**src/rtl/qsn_pkg.sv**
```systemverilog
`default_nettype none
// ============================================================================
//  Package     : qsn_pkg
//  Description : Shared constants and the shift-to-select reference function
//                for the QSN merge stage.
//  Revision    : 1.0 - initial release
// ============================================================================
package qsn_pkg;

  localparam int DEF_Z     = 15;
  localparam int DEF_MSG_W = 4;
  localparam int MIN_Z     = 2;
  localparam int MAX_Z     = 64;
  localparam int SEL_MAX_W = MAX_Z - 1;

  // Lane k of a packed vector starts at bit k*w.
  function automatic int lane_lo(input int k, input int w);
    return k * w;
  endfunction

  // Bit i is set iff i < effective shift; out-of-range shifts select nothing.
  function automatic logic [SEL_MAX_W-1:0] sel_vec(input int shift, input int z);
    logic [SEL_MAX_W-1:0] v;
    int                   eff;
    eff = (shift < z) ? shift : 0;
    v   = '0;
    for (int i = 0; i < SEL_MAX_W; i++) begin
      v[i] = (i < z - 1) && (i < eff);
    end
    return v;
  endfunction

endpackage
`default_nettype wire

```
**src/rtl/qsn_merge_pipe_if.sv**
```systemverilog
`default_nettype none
// ============================================================================
//  Interface   : qsn_merge_pipe_if
//  Description : Upstream and downstream handshake bundle of the QSN merge stage.
//  Revision    : 1.0 - initial release
// ============================================================================
interface qsn_merge_pipe_if
  import qsn_pkg::*;
#(
  parameter int Z       = DEF_Z,
  parameter int MSG_W   = DEF_MSG_W,
  parameter int SHIFT_W = $clog2(Z),
  parameter int TAG_W   = 4
);

  logic                   in_valid;
  logic                   in_ready;
  logic [(Z-1)*MSG_W-1:0] left_in;
  logic [Z*MSG_W-1:0]     right_in;
  logic [SHIFT_W-1:0]     shift;
  logic [TAG_W-1:0]       tag_in;
  logic                   out_valid;
  logic                   out_ready;
  logic [Z*MSG_W-1:0]     sw_out;
  logic [TAG_W-1:0]       tag_out;
  logic                   shift_err;

  // Pipeline side.
  modport slave (
    input  in_valid, left_in, right_in, shift, tag_in, out_ready,
    output in_ready, out_valid, sw_out, tag_out, shift_err
  );

  // Producer / consumer side.
  modport master (
    output in_valid, left_in, right_in, shift, tag_in, out_ready,
    input  in_ready, out_valid, sw_out, tag_out, shift_err
  );

endinterface
`default_nettype wire

```
**src/rtl/qsn_merge_sel_dec.sv**
```systemverilog
`default_nettype none
// ============================================================================
//  Module      : qsn_merge_sel_dec
//  Description : Shift factor to thermometer lane-select decoder with range check.
//  Revision    : 1.0 - initial release
// ============================================================================
module qsn_merge_sel_dec
  import qsn_pkg::*;
#(
  parameter int Z       = DEF_Z,
  parameter int SHIFT_W = $clog2(Z)
) (
  input  logic [SHIFT_W-1:0] shift_i,
  output logic [Z-2:0]       sel_o,
  output logic               err_o
);

  int w_shift;
  int w_eff;

  always_comb begin
    w_shift = int'(shift_i);
    err_o   = (w_shift >= Z);
    // An illegal shift degrades to shift 0 so the lanes stay well-defined.
    w_eff   = err_o ? 0 : w_shift;
    sel_o   = '0;
    for (int i = 0; i < Z - 1; i++) begin
      sel_o[i] = (i < w_eff);
    end
  end

endmodule
`default_nettype wire

```
**src/rtl/qsn_merge_pipe.sv**
```systemverilog
`default_nettype none
// ============================================================================
//  Module      : qsn_merge_pipe
//  Description : Two-stage valid/ready merge of left (Z-1) and right (Z) QSN lanes.
//  Revision    : 1.0 - initial release
// ============================================================================
module qsn_merge_pipe
  import qsn_pkg::*;
#(
  parameter int Z       = DEF_Z,
  parameter int MSG_W   = DEF_MSG_W,
  parameter int SHIFT_W = $clog2(Z),
  parameter int TAG_W   = 4
) (
  input  logic                 sys_clk,
  input  logic                 rstn,
  qsn_merge_pipe_if.slave      bus
);

  localparam int LW = (Z - 1) * MSG_W;
  localparam int ZW = Z * MSG_W;

  logic [LW-1:0]    left_q;
  logic [ZW-1:0]    right_q;
  logic [Z-2:0]     sel_q;
  logic [TAG_W-1:0] tag1_q;
  logic             err1_q;
  logic             s1_valid_q, s1_valid_d;

  logic [ZW-1:0]    sw_q;
  logic [TAG_W-1:0] tag2_q;
  logic             err2_q;
  logic             s2_valid_q, s2_valid_d;

  logic [Z-2:0]     w_sel;
  logic             w_err;
  logic [ZW-1:0]    w_merged;
  logic             w_s1_en;
  logic             w_s2_en;

  qsn_merge_sel_dec #(
    .Z       (Z),
    .SHIFT_W (SHIFT_W)
  ) u_sel_dec (
    .shift_i (bus.shift),
    .sel_o   (w_sel),
    .err_o   (w_err)
  );

  // A full stage may refill in the same cycle its successor drains it.
  always_comb begin
    w_s2_en    = ~s2_valid_q | bus.out_ready;
    w_s1_en    = ~s1_valid_q | w_s2_en;
    s1_valid_d = bus.in_valid & w_s1_en;
    s2_valid_d = s1_valid_q;
  end

  generate
    for (genvar i = 0; i < Z - 1; i++) begin : g_lane
      localparam int LO_L = lane_lo(i, MSG_W);
      localparam int LO_R = lane_lo(Z - 1 - i, MSG_W);
      assign w_merged[LO_L +: MSG_W] = sel_q[i] ? left_q[LO_L +: MSG_W]
                                                : right_q[LO_R +: MSG_W];
    end : g_lane
  endgenerate

  assign w_merged[(Z-1)*MSG_W +: MSG_W] = right_q[0 +: MSG_W];

  always_ff @(posedge sys_clk or negedge rstn) begin
    if (!rstn) begin
      left_q     <= '0;
      right_q    <= '0;
      sel_q      <= '0;
      tag1_q     <= '0;
      err1_q     <= 1'b0;
      s1_valid_q <= 1'b0;
      sw_q       <= '0;
      tag2_q     <= '0;
      err2_q     <= 1'b0;
      s2_valid_q <= 1'b0;
    end else begin
      if (w_s1_en) begin
        left_q     <= bus.left_in;
        right_q    <= bus.right_in;
        sel_q      <= w_sel;
        tag1_q     <= bus.tag_in;
        err1_q     <= w_err;
        s1_valid_q <= s1_valid_d;
      end
      if (w_s2_en) begin
        sw_q       <= w_merged;
        tag2_q     <= tag1_q;
        err2_q     <= err1_q;
        s2_valid_q <= s2_valid_d;
      end
    end
  end

  assign bus.in_ready  = w_s1_en;
  assign bus.out_valid = s2_valid_q;
  assign bus.sw_out    = sw_q;
  assign bus.tag_out   = tag2_q;
  assign bus.shift_err = err2_q;

endmodule
`default_nettype wire
```
**src/flat_wrapper.sv**
```systemverilog
// flat-port wrapper written by rule: the top's interface ports become plain ports
module qsn_merge_pipe_flat import qsn_pkg::*;
#(
  parameter int Z       = DEF_Z,
  parameter int MSG_W   = DEF_MSG_W,
  parameter int SHIFT_W = $clog2(Z),
  parameter int TAG_W   = 4
)
  (sys_clk, rstn, bus_in_valid, bus_left_in, bus_right_in, bus_shift, bus_tag_in, bus_out_ready, bus_in_ready, bus_out_valid, bus_sw_out, bus_tag_out, bus_shift_err);
  qsn_merge_pipe_if #(.Z(Z), .MSG_W(MSG_W), .SHIFT_W(SHIFT_W), .TAG_W(TAG_W)) bus_i ();
  input  logic sys_clk;
  input  logic rstn;
  input wire logic [$bits(bus_i.in_valid)-1:0] bus_in_valid;
  input wire logic [$bits(bus_i.left_in)-1:0] bus_left_in;
  input wire logic [$bits(bus_i.right_in)-1:0] bus_right_in;
  input wire logic [$bits(bus_i.shift)-1:0] bus_shift;
  input wire logic [$bits(bus_i.tag_in)-1:0] bus_tag_in;
  input wire logic [$bits(bus_i.out_ready)-1:0] bus_out_ready;
  output wire logic [$bits(bus_i.in_ready)-1:0] bus_in_ready;
  output wire logic [$bits(bus_i.out_valid)-1:0] bus_out_valid;
  output wire logic [$bits(bus_i.sw_out)-1:0] bus_sw_out;
  output wire logic [$bits(bus_i.tag_out)-1:0] bus_tag_out;
  output wire logic [$bits(bus_i.shift_err)-1:0] bus_shift_err;
  assign bus_i.in_valid = bus_in_valid;
  assign bus_i.left_in = bus_left_in;
  assign bus_i.right_in = bus_right_in;
  assign bus_i.shift = bus_shift;
  assign bus_i.tag_in = bus_tag_in;
  assign bus_i.out_ready = bus_out_ready;
  assign bus_in_ready = bus_i.in_ready;
  assign bus_out_valid = bus_i.out_valid;
  assign bus_sw_out = bus_i.sw_out;
  assign bus_tag_out = bus_i.tag_out;
  assign bus_shift_err = bus_i.shift_err;
  qsn_merge_pipe #(.Z(Z), .MSG_W(MSG_W), .SHIFT_W(SHIFT_W), .TAG_W(TAG_W)) u_core (.sys_clk(sys_clk), .rstn(rstn), .bus(bus_i));
endmodule
```
**config.mk**
```make
export PLATFORM = ihp-sg13g2
export DESIGN_NAME = qsn_merge_pipe_flat
export DESIGN_NICKNAME = d
export VERILOG_FILES = /design/src/rtl/qsn_pkg.sv /design/src/rtl/qsn_merge_pipe_if.sv /design/src/rtl/qsn_merge_sel_dec.sv /design/src/rtl/qsn_merge_pipe.sv /design/src/flat_wrapper.sv
export SDC_FILE = /design/constraint.sdc
export NUM_CORES = 1
export LEC_CHECK = 0
export BUFFER_PORTS_ARGS = -buffer_cell sg13g2_buf_2
export CAP_MARGIN = 20
export CORE_UTILIZATION = 49
export CTS_BUF_LIST = sg13g2_buf_2 sg13g2_buf_4 sg13g2_buf_8
export CTS_CLUSTER_DIAMETER = 100
export DETAILED_ROUTE_END_ITERATION = 16
export PLACE_DENSITY_LB_ADDON = 0.25
export SKIP_LAST_GASP = 1
export SYNTH_ARGS = -nofsm -noshare
export SYNTH_HDL_FRONTEND = slang
export SYNTH_SLANG_ARGS = --single-unit
```
**constraint.sdc**
```tcl
create_clock -name sys_clk -period 1.32 [get_ports sys_clk]
set_input_delay 0.198 -clock sys_clk [delete_from_list [all_inputs] [get_ports sys_clk]]
set_output_delay 0.198 -clock sys_clk [all_outputs]
set_load 0.005 [all_outputs]
```
**ihp-sg13g2_excerpts/config.mk**
```make
# Some lines of ihp-sg13g2/config.mk
# The design's config.mk overrides what is set with ?=.
export DONT_USE_CELLS += \
sg13g2_lgcp_1 \
sg13g2_sighold \
sg13g2_slgcp_1 \
sg13g2_dfrbp_2
export IO_PLACER_V ?= Metal2
export IO_PLACER_H ?= Metal3
export MIN_ROUTING_LAYER    ?= Metal2
export MAX_ROUTING_LAYER    ?= Metal5
```
**ihp-sg13g2_excerpts/tech.lef**
```lef
# Some lines of ihp-sg13g2/lef/sg13g2_tech.lef
LAYER Metal1
  TYPE ROUTING ;
  DIRECTION HORIZONTAL ;
  PITCH 0.42 ;
  WIDTH 0.16 ;
END Metal1
LAYER Metal2
  TYPE ROUTING ;
  DIRECTION VERTICAL ;
  PITCH 0.48 ;
  WIDTH 0.20 ;
END Metal2
LAYER Metal3
  TYPE ROUTING ;
  DIRECTION HORIZONTAL ;
  PITCH 0.42 ;
  WIDTH 0.20 ;
END Metal3
LAYER Metal4
  TYPE ROUTING ;
  DIRECTION VERTICAL ;
  PITCH 0.48 ;
  WIDTH 0.20 ;
END Metal4
LAYER Metal5
  TYPE ROUTING ;
  DIRECTION HORIZONTAL ;
  PITCH 0.42 ;
  WIDTH 0.20 ;
END Metal5
# Some lines of ihp-sg13g2/lef/sg13g2_stdcell.lef
SITE CoreSite
  CLASS CORE ;
  SIZE 0.48 BY 3.78 ;
END CoreSite
```
**ihp-sg13g2_excerpts/setRC.tcl**
```tcl
# Some lines of ihp-sg13g2/setRC.tcl
# Resistance in kohm and capacitance in pF, per um of wire. Final timing uses extracted values instead.
set_layer_rc -layer Metal2 -resistance 2.53519E-03 -capacitance 1.69121E-04
set_layer_rc -layer Metal3 -resistance 1.54329E-03 -capacitance 1.82832E-04
set_layer_rc -layer Metal4 -resistance 6.31424E-04 -capacitance 1.66454E-04
set_layer_rc -layer Metal5 -resistance 6.84051E-04 -capacitance 8.57431E-05
set_wire_rc -signal -resistance 2.07259E-03 -capacitance 1.73072E-04
set_wire_rc -clock -resistance 2.48603E-03 -capacitance 1.44812E-04
```
**ihp-sg13g2_excerpts/cells.lib**
```liberty
/* Excerpt of the cell library that the flow read, with its values unchanged. It holds, for a
   selection of cell families, the type with the most instances after synthesis (run 1). Some cells
   of the worst setup path after layout (run 1) are included. Some of that path's arcs have their
   delay table, with only the index points near the path's slews and loads. Other cells, attributes
   and tables are omitted. */
/* ihp-sg13g2/lib/sg13g2_stdcell_typ_1p20V_25C.lib */
library (sg13g2_stdcell_typ_1p20V_25C) {
  delay_model : table_lookup;
  capacitive_load_unit (1,pf);
  leakage_power_unit : "1pW";
  time_unit : "1ns";
  voltage_unit : "1V";
  nom_temperature : 25;
  nom_voltage : 1.2;
  operating_conditions (sg13g2_stdcell_typ_1p20V_25C) {
    process : 1;
    temperature : 25;
    voltage : 1.2;
  }
  lu_table_template (TIMING_DELAY_7x7ds1) {
    variable_1 : input_net_transition;
    variable_2 : total_output_net_capacitance;
  }
  cell (sg13g2_buf_1) {
    area : 7.2576;
    pin (X) {
      direction : "output";
      function : "A";
      max_capacitance : 0.3;
      timing () {
        related_pin : "A";
        timing_sense : positive_unate;
        timing_type : combinational;
        cell_fall (TIMING_DELAY_7x7ds1) {
          index_1 ("0.0186, 0.0966");
          index_2 ("0.039, 0.0648");
          values ( \
            "0.142774, 0.200168", \
            "0.177085, 0.234525" \
          );
        }
      }
    }
    pin (A) {
      direction : "input";
      capacitance : 0.00226339;
      rise_capacitance : 0.00229273;
      fall_capacitance : 0.00223405;
    }
  }
  cell (sg13g2_buf_2) {
    area : 9.072;
    pin (X) {
      direction : "output";
      function : "A";
      max_capacitance : 0.6;
      timing () {
        related_pin : "A";
        timing_sense : positive_unate;
        timing_type : combinational;
        cell_fall (TIMING_DELAY_7x7ds1) {
          index_1 ("0.0966, 0.174");
          index_2 ("0.001, 0.0468, 0.078");
          values ( \
            "0.0973287, 0.160149, 0.195372", \
            "0.121182, 0.185907, 0.221283" \
          );
        }
      }
    }
    pin (A) {
      direction : "input";
      capacitance : 0.00261926;
      rise_capacitance : 0.002663;
      fall_capacitance : 0.00257552;
    }
  }
  cell (sg13g2_buf_8) {
    area : 23.5872;
    pin (X) {
      direction : "output";
      function : "A";
      max_capacitance : 2.4;
      timing () {
        related_pin : "A";
        timing_sense : positive_unate;
        timing_type : combinational;
        cell_fall (TIMING_DELAY_7x7ds1) {
          index_1 ("0.0966, 0.174");
          index_2 ("0.001, 0.1872, 0.312");
          values ( \
            "0.100198, 0.166951, 0.202729", \
            "0.124937, 0.193854, 0.229647" \
          );
        }
      }
    }
    pin (A) {
      direction : "input";
      capacitance : 0.00856578;
      rise_capacitance : 0.00870885;
      fall_capacitance : 0.00842272;
    }
  }
  cell (sg13g2_dfrbpq_1) {
    area : 48.9888;
    cell_leakage_power : 510.516;
    pin (Q) {
      direction : "output";
      function : "IQ";
      max_capacitance : 0.3;
      timing () {
        related_pin : "CLK";
        timing_sense : non_unate;
        timing_type : rising_edge;
        cell_rise (TIMING_DELAY_7x7ds1) {
          index_1 ("0.0186, 0.0966, 0.174");
          index_2 ("0.001, 0.0234");
          values ( \
            "0.156312, 0.221556", \
            "0.193883, 0.259702", \
            "0.219552, 0.28525" \
          );
        }
      }
    }
    pin (CLK) {
      direction : "input";
      capacitance : 0.00276968;
      rise_capacitance : 0.00296935;
      fall_capacitance : 0.00253673;
    }
    pin (D) {
      direction : "input";
      capacitance : 0.00141962;
      rise_capacitance : 0.00140953;
      fall_capacitance : 0.00142972;
    }
    pin (RESET_B) {
      direction : "input";
      capacitance : 0.00508666;
      rise_capacitance : 0.00509659;
      fall_capacitance : 0.00507838;
    }
    ff (IQ,IQN) {
      clear : "RESET_B'";
      clocked_on : "CLK";
      next_state : "D";
    }
  }
  cell (sg13g2_mux2_1) {
    area : 18.144;
    cell_leakage_power : 246.339;
    pin (X) {
      direction : "output";
      function : "(!S*A0)+(S*A1)";
      max_capacitance : 0.3;
    }
    pin (A0) {
      direction : "input";
      capacitance : 0.00278055;
      rise_capacitance : 0.00282301;
      fall_capacitance : 0.00273808;
    }
    pin (A1) {
      direction : "input";
      capacitance : 0.00288461;
      rise_capacitance : 0.0029269;
      fall_capacitance : 0.00284232;
    }
    pin (S) {
      direction : "input";
      capacitance : 0.00505031;
      rise_capacitance : 0.00509659;
      fall_capacitance : 0.00500403;
    }
  }
  cell (sg13g2_nand3b_1) {
    area : 12.7008;
    pin (Y) {
      direction : "output";
      function : "!(!A_N*B*C)";
      max_capacitance : 0.3;
      timing () {
        related_pin : "C";
        timing_sense : negative_unate;
        timing_type : combinational;
        cell_fall (TIMING_DELAY_7x7ds1) {
          index_1 ("0.0186, 0.0966");
          index_2 ("0.001, 0.0234");
          values ( \
            "0.0602347, 0.196311", \
            "0.0852217, 0.226951" \
          );
        }
      }
    }
    pin (A_N) {
      direction : "input";
      capacitance : 0.00222256;
      rise_capacitance : 0.00225252;
      fall_capacitance : 0.00219259;
    }
    pin (B) {
      direction : "input";
      capacitance : 0.00297309;
      rise_capacitance : 0.00307879;
      fall_capacitance : 0.00286738;
    }
    pin (C) {
      direction : "input";
      capacitance : 0.00298984;
      rise_capacitance : 0.00311115;
      fall_capacitance : 0.00286853;
    }
  }
  cell (sg13g2_o21ai_1) {
    area : 9.072;
    cell_leakage_power : 126.64;
    pin (Y) {
      direction : "output";
      function : "!((A1+A2)*B1)";
      max_capacitance : 0.3;
    }
    pin (A1) {
      direction : "input";
      capacitance : 0.00337155;
      rise_capacitance : 0.00346418;
      fall_capacitance : 0.00327892;
    }
    pin (A2) {
      direction : "input";
      capacitance : 0.0033406;
      rise_capacitance : 0.00352754;
      fall_capacitance : 0.00315366;
    }
    pin (B1) {
      direction : "input";
      capacitance : 0.00320963;
      rise_capacitance : 0.00329962;
      fall_capacitance : 0.00311964;
    }
  }
}
```
== The excerpt's cells in the synthesized netlist (run 1) ==
{| class="wikitable"
|+ Instances and area
! library cell !! count !! area (um2)
|-
| dfrbpq_1 || 202 || 9895.7
|-
| mux2_1 || 128 || 2322.4
|-
| o21ai_1 || 73 || 662.3
|-
| buf_2 || 13 || 117.9
|-
| buf_1 || 10 || 72.6
|-
| buf_8 || 3 || 70.8
|-
| nand3b_1 || 1 || 12.7
|-
| types not in the excerpt (14) || 234 || 2552.9
|-
| all cells || 664 || 15707.3
|}

== Worst setup path after layout (run 1), arc by arc ==
Extracted parasitics: loads include the wires, and delays are computed at the effective capacitance, not at the whole load.

* Path kind: register to output
* Clock arrival at the launching flip-flop: 0.2644 ns

{| class="wikitable"
|+ Arcs
! library cell !! arc !! edge in and out !! wire delay to the input (ns) !! input slew (ns) !! output load (pF) !! cell delay (ns)
|-
| dfrbpq_1 || CLK -> Q || rise -> rise || 0.0000 || 0.0330 || 0.0146 || 0.2029
|-
| nand3b_1 || C -> Y || rise -> fall || 0.0002 || 0.0678 || 0.0120 || 0.1442
|-
| buf_8 || A -> X || fall -> fall || 0.0001 || 0.1224 || 0.0445 || 0.1236
|-
| buf_1 || A -> X || fall -> fall || 0.0019 || 0.0346 || 0.0411 || 0.1541
|-
| buf_2 || A -> X || fall -> fall || 0.0006 || 0.1319 || 0.0075 || 0.1172
|}

* Arrival: 1.0092 ns
* Data required time: 1.1220 ns
* Path slack: 0.1128 ns

==> metrics.yaml, run 1 <==
viasPerCell: 5.991
hp-class: "in -> reg"
synth_top_area_share_pct: 63.00
synth.most_common_cell: "dfrbpq_1"
hp-start: "bus_in_valid"
hold_viol_final: 0
crit_type: "reg -> out"
timing.fmax_mhz: 828.3
fin_util_pct: 58.54
io_buffers: 194
netlist_area_um2: 15710
drt-total-wl_um: 29590
slew_violations: 0
cts_buffers: 31
routabilityCongestion: 0.5558
p_total_mw: 14.10
setup_viol: 0
synth_cell_types: 21
hold-path-endpoint: "u_core.s1_valid_q"
drive_above_1_share_pct: 27.11
core_um2: 31050
rsz0062_at_grt: "false"
wl_per_cell_um: 31.21
cts.repair.resized: 0
synth_area_leaders: "dfrbpq_1, mux2_1, o21ai_1"
finalNonFillerCells: 948
tns_ps: 0
timing.final.crit_share_pct: 91.46
grt_usage_pct: 8.502
dr.pass1.iters: 6
antenna_found_initial: 0
design.die.area_um2: 45810
cts_tree: "built"
finClkSkew_ps: 9.316
area_growth_pct: 15.71
rows: 46
overflow: 0
seq_area_frac_synth_pct: 63.00
grt_max_degree: 9
cp.required_ps: 1120
dr_total_vias: 5679
nets: 1075
initial_core_util_pct: 50.59
dieWidth_um: 214.0
drt_iter0_markers: 217
wl_metal3_um: 12780
drc: 0
place_area_um2: 17370
ant_nets: 0
stdcell_area_um2: 18170
clockRootBuffer: "buf_8"
cp_max_fo: 8
synth_common_cells: "dfrbpq_1, mux2_1, o21ai_1"
yosysTopAreaCell: "dfrbpq_1"
holdPathStages: 2
r2r_end: "u_core.bus.sw_out[6]"
critPathLaunchType: "flip-flop"
grt_pass1_vias: 6338
place_ws_ps: 160.6
holdWs_ps: 115.1
clock_latency_ps: 260
yosysWarnings: 1
rr_worst_depth: 6
slew-limit-headroom_pct: 86.53
synth_nets: 792
ys.flop_type: "dfrbpq_1"
avgSynthCellArea_um2: 23.66
r2r-start: "u_core.bus.out_valid"
leakage_nw: 938.3
vdd_drop_max_mv: 13.31
grt_pass1_wl_um: 45390
status: "finished, final reports clean"
maxCapViolCount: 0
die_h_um: 214.0
wl_metal2_um: 16480
path_clk_slew_ps: 30
fillCellCount: 1554
synth_cells: 664
max_slew.worst_pin.slew_ps: 337.7
layout_setup_ws_ps: 112.8
routed-wl-metal4_um: 337
arrival_ps: 1010
critical_path.endpoint_type: "output port"
tapCellCount: 0
power.density_nw_per_um2: 775.6
fin_crit_ps: 1207
clock_path_buffers: 3
dp_cells: 913
antenna_cells: 0
reg2reg_slack_ps: 160
synth_seq_cells: 202
cts_sinks: 202
dp_hpwl_um: 23600
fanout_violations: 0
htreeDepth: 2
io_pins: 195
-- power by group --
| part | internal, mW | switching [mW] |
|---|---|---|
| clock network | 1.86 | 1.47 |
| logic | 0.796 | 0.664 |
| registers | 9.04 | 0.263 |
-- critical path: stages, from the launching register on --
cell      delay, ps
dfrbpq_1        200
nand3b_1        140
buf_8           120
buf_1           150
buf_2           120
-- sequential cells by signal, summed over array words and instances, names as in the netlist --
| register | flops |
|---|---|
| u_core.bus.sw_out | 60 |
| u_core.tag1_q | 4 |
| u_core.s1_valid_q | 1 |
| u_core.bus.out_valid | 1 |
| u_core.right_q | 60 |
| u_core.bus.shift_err | 1 |
| u_core.err1_q | 1 |
| u_core.left_q | 56 |
| u_core.bus.tag_out | 4 |
| u_core.sel_q | 14 |
-- layer usage --
metal	vias to the layer above	share of wire, %	track usage (%)
Metal1	3010	-	-
Metal2	2622	56	21.30
Metal3	47	43	13.33
Metal4	0	1.1	0.1929
Metal5	-	0	0
-- how the worst max path moves through the flow --
stage,startpoint,end,slack [ps],cells past startpoint
after floorplan,u_core.s1_valid_q,u_core.left_q[10],460,6
final,u_core.bus.out_valid,bus_in_ready,110,4
after global placement,bus_out_ready,u_core.left_q[7],180,5
after detailed placement,bus_out_ready,u_core.left_q[7],160,5
after CTS,u_core.bus.out_valid,bus_in_ready,40,4
after global routing,u_core.bus.out_valid,bus_in_ready,20,4
-- final cells by class --
cell class              instances  area (µm²)  share of cell area (%)
flip-flops and latches        202        9896                   54.45
multi-input cells             409        4781                   26.31
repair buffers                297        2669                   14.69
clock buffers                  33       778.4                   4.283
inverters                       6       32.66                  0.1797
clock inverters                 1       18.14                 0.09983
-- logic make-up (layout without fill, tap and decap cells) --
kind of cell	after synthesis	in the layout	synth area share (%)
mux	128	128	14.79
xor+xnor	3	3	0.2772
buf+inv	53	337	6.561
compound gates	135	135	7.797
flops	202	202	63.00
simple gates	143	143	7.578
-- layout by cell type, fill, tap and decap left out --
cell / instances
o21ai_1: 73
a21oi_1: 62
and2_1: 21
xor2_1: 2
nand2b_1: 4
buf_8: 39
nand2_1: 61
dfrbpq_1: 202
inv_1: 6
buf_4: 4
or2_1: 2
nand3b_1: 1
nor2b_1: 38
nand3_1: 8
nor2_1: 4
buf_2: 213
buf_1: 74
inv_8: 1
nand4_1: 4
xnor2_1: 1
mux2_1: 128
-- what timing repair did --
| item | 4_1_cts | 5_1_grt |
|---|---|---|
| setup endpoints to repair | 0 | 1 |
| endpoints found under the hold margin | 0 | 0 |
| hold buffers | 0 | 0 |
| setup buffers | 0 | 1 |
Note: power is estimated with default switching activity, not from simulation.
==> inputs of run 2 (changes only) <==
--- a/constraint.sdc
+++ b/constraint.sdc
@@ -3,2 +3,2 @@
 set_output_delay 0.198 -clock sys_clk [all_outputs]
-set_load 0.005 [all_outputs]
+set_load 0.01 [all_outputs]
==> metrics.yaml, run 2 (same netlist as run 1, synthesis figures left out) <==
path_clk_slew_ps: 30
routed-wl-metal4_um: 196
critPathLaunchType: "flip-flop"
fin_crit_ps: 1218
hold_viol_final: 0
drc: 0
cp.required_ps: 1120
viasPerCell: 5.996
grt_pass1_vias: 6233
place_ws_ps: 199.1
clock_path_buffers: 3
vdd_drop_max_mv: 8.580
antenna_cells: 0
fanout_violations: 0
rows: 46
finClkSkew_ps: 6.407
dp_hpwl_um: 22870
cts_buffers: 31
hold_buffers: 0
crit_type: "reg -> out"
drt_iter0_markers: 186
layout_setup_ws_ps: 102.3
arrival_ps: 1020
timing.final.crit_share_pct: 92.25
io_buffers: 194
io_pins: 195
critical_path.endpoint_type: "output port"
holdWs_ps: 101.1
final_cell_mix: "buf_2, dfrbpq_1, mux2_1, buf_1, o21ai_1"
grt_pass1_wl_um: 43740
wl_per_cell_um: 30.24
cts_sinks: 202
slew_violations: 0
power.density_nw_per_um2: 776.7
ant_nets: 0
maxCapViolCount: 0
tns_ps: 0
fillCellCount: 1534
antenna_found_initial: 0
slowest_stage: "dfrbpq_1"
tapCellCount: 0
place_area_um2: 17440
max_slew.worst_pin.slew_ps: 336.1
routabilityCongestion: 0.5525
dr_total_vias: 5720
core_um2: 31050
status: "finished, final reports clean"
final_common_cell: "buf_2"
design.die.area_um2: 45810
reg2reg_slack_ps: 150
initial_core_util_pct: 50.59
wl_metal3_um: 12780
clock_latency_ps: 260
area_growth_pct: 16.18
overflow: 0
cpPeakStageDelay_ps: 200
dieWidth_um: 214.0
cp_max_fo: 7
worstPathCellList: "nand3b_1, buf_8, buf_4, buf_1, buf_2"
dr.pass1.iters: 4
slew-limit-headroom_pct: 86.60
nets: 1081
cts_tree: "built"
timing.fmax_mhz: 821.2
die_h_um: 214.0
stdcell_area_um2: 18250
r2r-start: "u_core.bus.out_valid"
hp-start: "bus_in_valid"
setup_viol: 0
leakage_nw: 939.1
wl_metal2_um: 15880
clockRootBuffer: "buf_8"
htreeDepth: 2
hp-class: "in -> reg"
grt_max_degree: 9
drt-total-wl_um: 28850
drive_above_1_share_pct: 27.04
rsz0062_at_grt: "false"
worstSetupStartpoint: "u_core.bus.out_valid"
grt_usage_pct: 8.172
## run 2: cell count changes in the layout (fill, tap and decap cells not counted)
cell and delta:
buf_1 +5, buf_2 -1, buf_8 +2
## run 2: worst paths after layout
| path | to | cells past startpoint |
|---|---|---|
| worst max-delay path | bus_in_ready | 5 |
| worst min-delay path | u_core.s1_valid_q | 2 |
| worst max register to register | u_core.right_q[7] | 6 |
| worst min register to register | u_core.bus.sw_out[50] | 2 |
| max in group asynchronous | u_core.left_q[6] | 3 |
| min in group asynchronous | u_core.bus.tag_out[0] | 1 |
## run 2: timing repair
action	4_1_cts	5_1_grt
setup buffers	0	2
resized for setup	0	0
endpoints found under the setup margin	0	1
## run 2: area by class of cell
class,instances,area [µm²],area share [%]
Multi-Input combinational cell,409,4781,26.20
Sequential cell,202,9896,54.23
Clock inverter,1,18.14,0.09942
Inverter,6,32.66,0.1790
Timing Repair Buffer,303,2743,15.03
Clock buffer,33,778.4,4.265
## run 2: report_power, final
group	internal (mW)	switching (mW)	total, mW
Sequential	9.04	0.260	9.30
Combinational	0.809	0.721	1.53
Clock	1.86	1.48	3.34
## run 2: stage by stage
stage	power (mW)	instances	utilization, %
6_report	14.17	954	58.78
5_1_grt	14.62	954	58.78
4_1_cts	14.25	952	58.73
3_5_place_dp	10.92	918	56.17
3_3_place_gp	10.85	918	56.17
2_1_floorplan	10.25	664	-
## run 2: worst max-delay path, delay by kind of cell (launching register included)
family | cells | cell delay, ps
buffers and inverters | 4 | 420
DFF | 1 | 200
and+or+nand+nor | 1 | 140
## run 2: metal layers
layer / GRT usage [%] / vias to the layer above / share of wire [%]
Metal1: - / 3031 / -
Metal4: 0 / 0 / 0.68
Metal5: 0 / - / 0
Metal2: 20.33 / 2656 / 55
Metal3: 13.07 / 33 / 44
==> inputs of run 3 (changes only) <==
SETUP_SLACK_MARGIN = 0.15   (was not set)
==> metrics.yaml, run 3 (same netlist as run 1, synthesis figures left out) <==
area_growth_pct: 16.55
leakage_nw: 936.4
clock_path_buffers: 3
crit_type: "reg -> out"
hp-start: "bus_in_valid"
clock_power_share_pct: 23.6
fillCellCount: 1534
overflow: 0
grt_pass1_vias: 6246
path_clk_slew_ps: 30
clockRootBuffer: "buf_8"
max_slew.worst_pin.slew_ps: 336.1
reg2reg_slack_ps: 190
drt_iter0_markers: 172
cp_max_fo: 7
power.density_nw_per_um2: 775.0
wl_metal2_um: 15850
p_comb_share_pct: 10.9
dp_cells: 918
rows: 46
fanout_violations: 0
htreeDepth: 2
core_um2: 31050
cts_tree: "built"
drive_above_1_share_pct: 28.02
slew_violations: 0
initial_core_util_pct: 50.59
hold-path-endpoint: "u_core.s1_valid_q"
nets: 1080
routabilityCongestion: 0.5525
cell_internal_pwr_mw: 11.72
wl_metal3_um: 12850
antenna_cells: 0
power_switching_mw: 2.466
drc: 0
drt-total-wl_um: 28900
place_ws_ps: 199.1
rr_worst_depth: 6
hp-class: "in -> reg"
io_buffers: 194
timing.fmax_mhz: 880.5
slew-limit-headroom_pct: 86.60
dr_total_vias: 5699
use_metal4_pct: 0
wl_per_cell_um: 30.32
r2r-start: "u_core.bus.out_valid"
io_pins: 195
fin_util_pct: 58.96
grt.busiest_layer: "Metal2"
status: "finished, final reports clean"
rsz0062_at_grt: "true"
viasPerCell: 5.980
cts_buffers: 31
cp.required_ps: 1120
setup_viol: 0
layout_setup_ws_ps: 184.2
finalNonFillerCells: 953
critical_path.endpoint_type: "output port"
antenna_found_initial: 0
cts_sinks: 202
fin_crit_ps: 1136
critPathLaunchType: "flip-flop"
dieWidth_um: 214.0
dr.pass1.iters: 4
use_metal3_pct: 13.17
dp_hpwl_um: 22870
tapCellCount: 0
p_sw_share_pct: 17.38
vdd_drop_max_mv: 8.581
finClkSkew_ps: 7.350
clock_latency_ps: 260
final_cell_mix: "buf_2, dfrbpq_1, mux2_1, o21ai_1, buf_1"
grt_usage_pct: 8.183
die_h_um: 214.0
design.die.area_um2: 45810
r2r_end: "u_core.left_q[7]"
holdPathStages: 2
maxCapViolCount: 0
hold_viol_final: 0
tns_ps: 0
metal2_usage_pct: 20.25
grt_pass1_wl_um: 43790
hold_buffers: 0
ant_nets: 0
routed-wl-metal4_um: 200
power_frac_seq_pct: 65.6
arrival_ps: 940
final_common_cell: "buf_2"
grt_max_degree: 9
timing.final.crit_share_pct: 86.04
==> run 3: power by group through the flow <==
stage / clock [mW] / combinational (mW) / sequential [mW]
2_1_floorplan: 0 / 0.892 / 9.36
3_3_place_gp: 0 / 1.50 / 9.35
5_1_grt: 3.58 / 1.69 / 9.36
3_5_place_dp: 0 / 1.54 / 9.37
6_report: 3.34 / 1.54 / 9.30
4_1_cts: 3.39 / 1.56 / 9.31
==> run 3: cell type report <==
class / instances / area (µm²) / area share, %
multi-input cells: 409 / 4781 / 26.11
clock buffers: 33 / 778.4 / 4.252
inverters: 6 / 32.66 / 0.1784
flip-flops and latches: 202 / 9899 / 54.07
clock inverters: 1 / 18.14 / 0.09911
repair buffers: 302 / 2798 / 15.28
==> run 3: timing repair <==
item / 4_1_cts / 5_1_grt
resized for setup: 5 / 8
setup buffers: 1 / 0
pin swaps: 1 / 1
endpoints found under the setup margin: 1 / 51
cloned: 0 / 0
==> run 3: per-layer routing <==
| metal | vias up | share of wire [%] |
|---|---|---|
| Metal5 | - | 0 |
| Metal4 | 0 | 0.69 |
| Metal3 | 35 | 44 |
| Metal2 | 2637 | 55 |
| Metal1 | 3027 | - |
==> run 3: how the worst max path moves through the flow <==
stage | start | endpoint | slack, ps | cells past startpoint
2_1_floorplan | u_core.s1_valid_q | u_core.left_q[10] | 460 | 6
3_3_place_gp | bus_out_ready | u_core.tag1_q[0] | 230 | 6
3_5_place_dp | bus_out_ready | u_core.tag1_q[0] | 200 | 6
4_1_cts | u_core.bus.out_valid | u_core.right_q[8] | 140 | 6
5_1_grt | u_core.bus.out_valid | bus_in_ready | 130 | 5
6_report | u_core.bus.out_valid | bus_in_ready | 180 | 5
==> run 3: per-stage QoR <==
| step | instance area (µm²) | power [mW] | hold WS, ps |
|---|---|---|---|
| final | 18310 | 14.19 | 101.0 |
| after global routing | 18310 | 14.63 | 87.60 |
| after CTS | 18270 | 14.26 | 85.87 |
| after detailed placement | 17440 | 10.92 | 275.4 |
| after global placement | 17440 | 10.85 | 272.0 |
| after floorplan | 15710 | 10.25 | 281.4 |
==> run 3: critical path: stages (launching register included) <==
cell	delay, ps
dfrbpq_2	200
nand3b_1	130
buf_8	110
buf_8	80
buf_8	80
buf_8	70
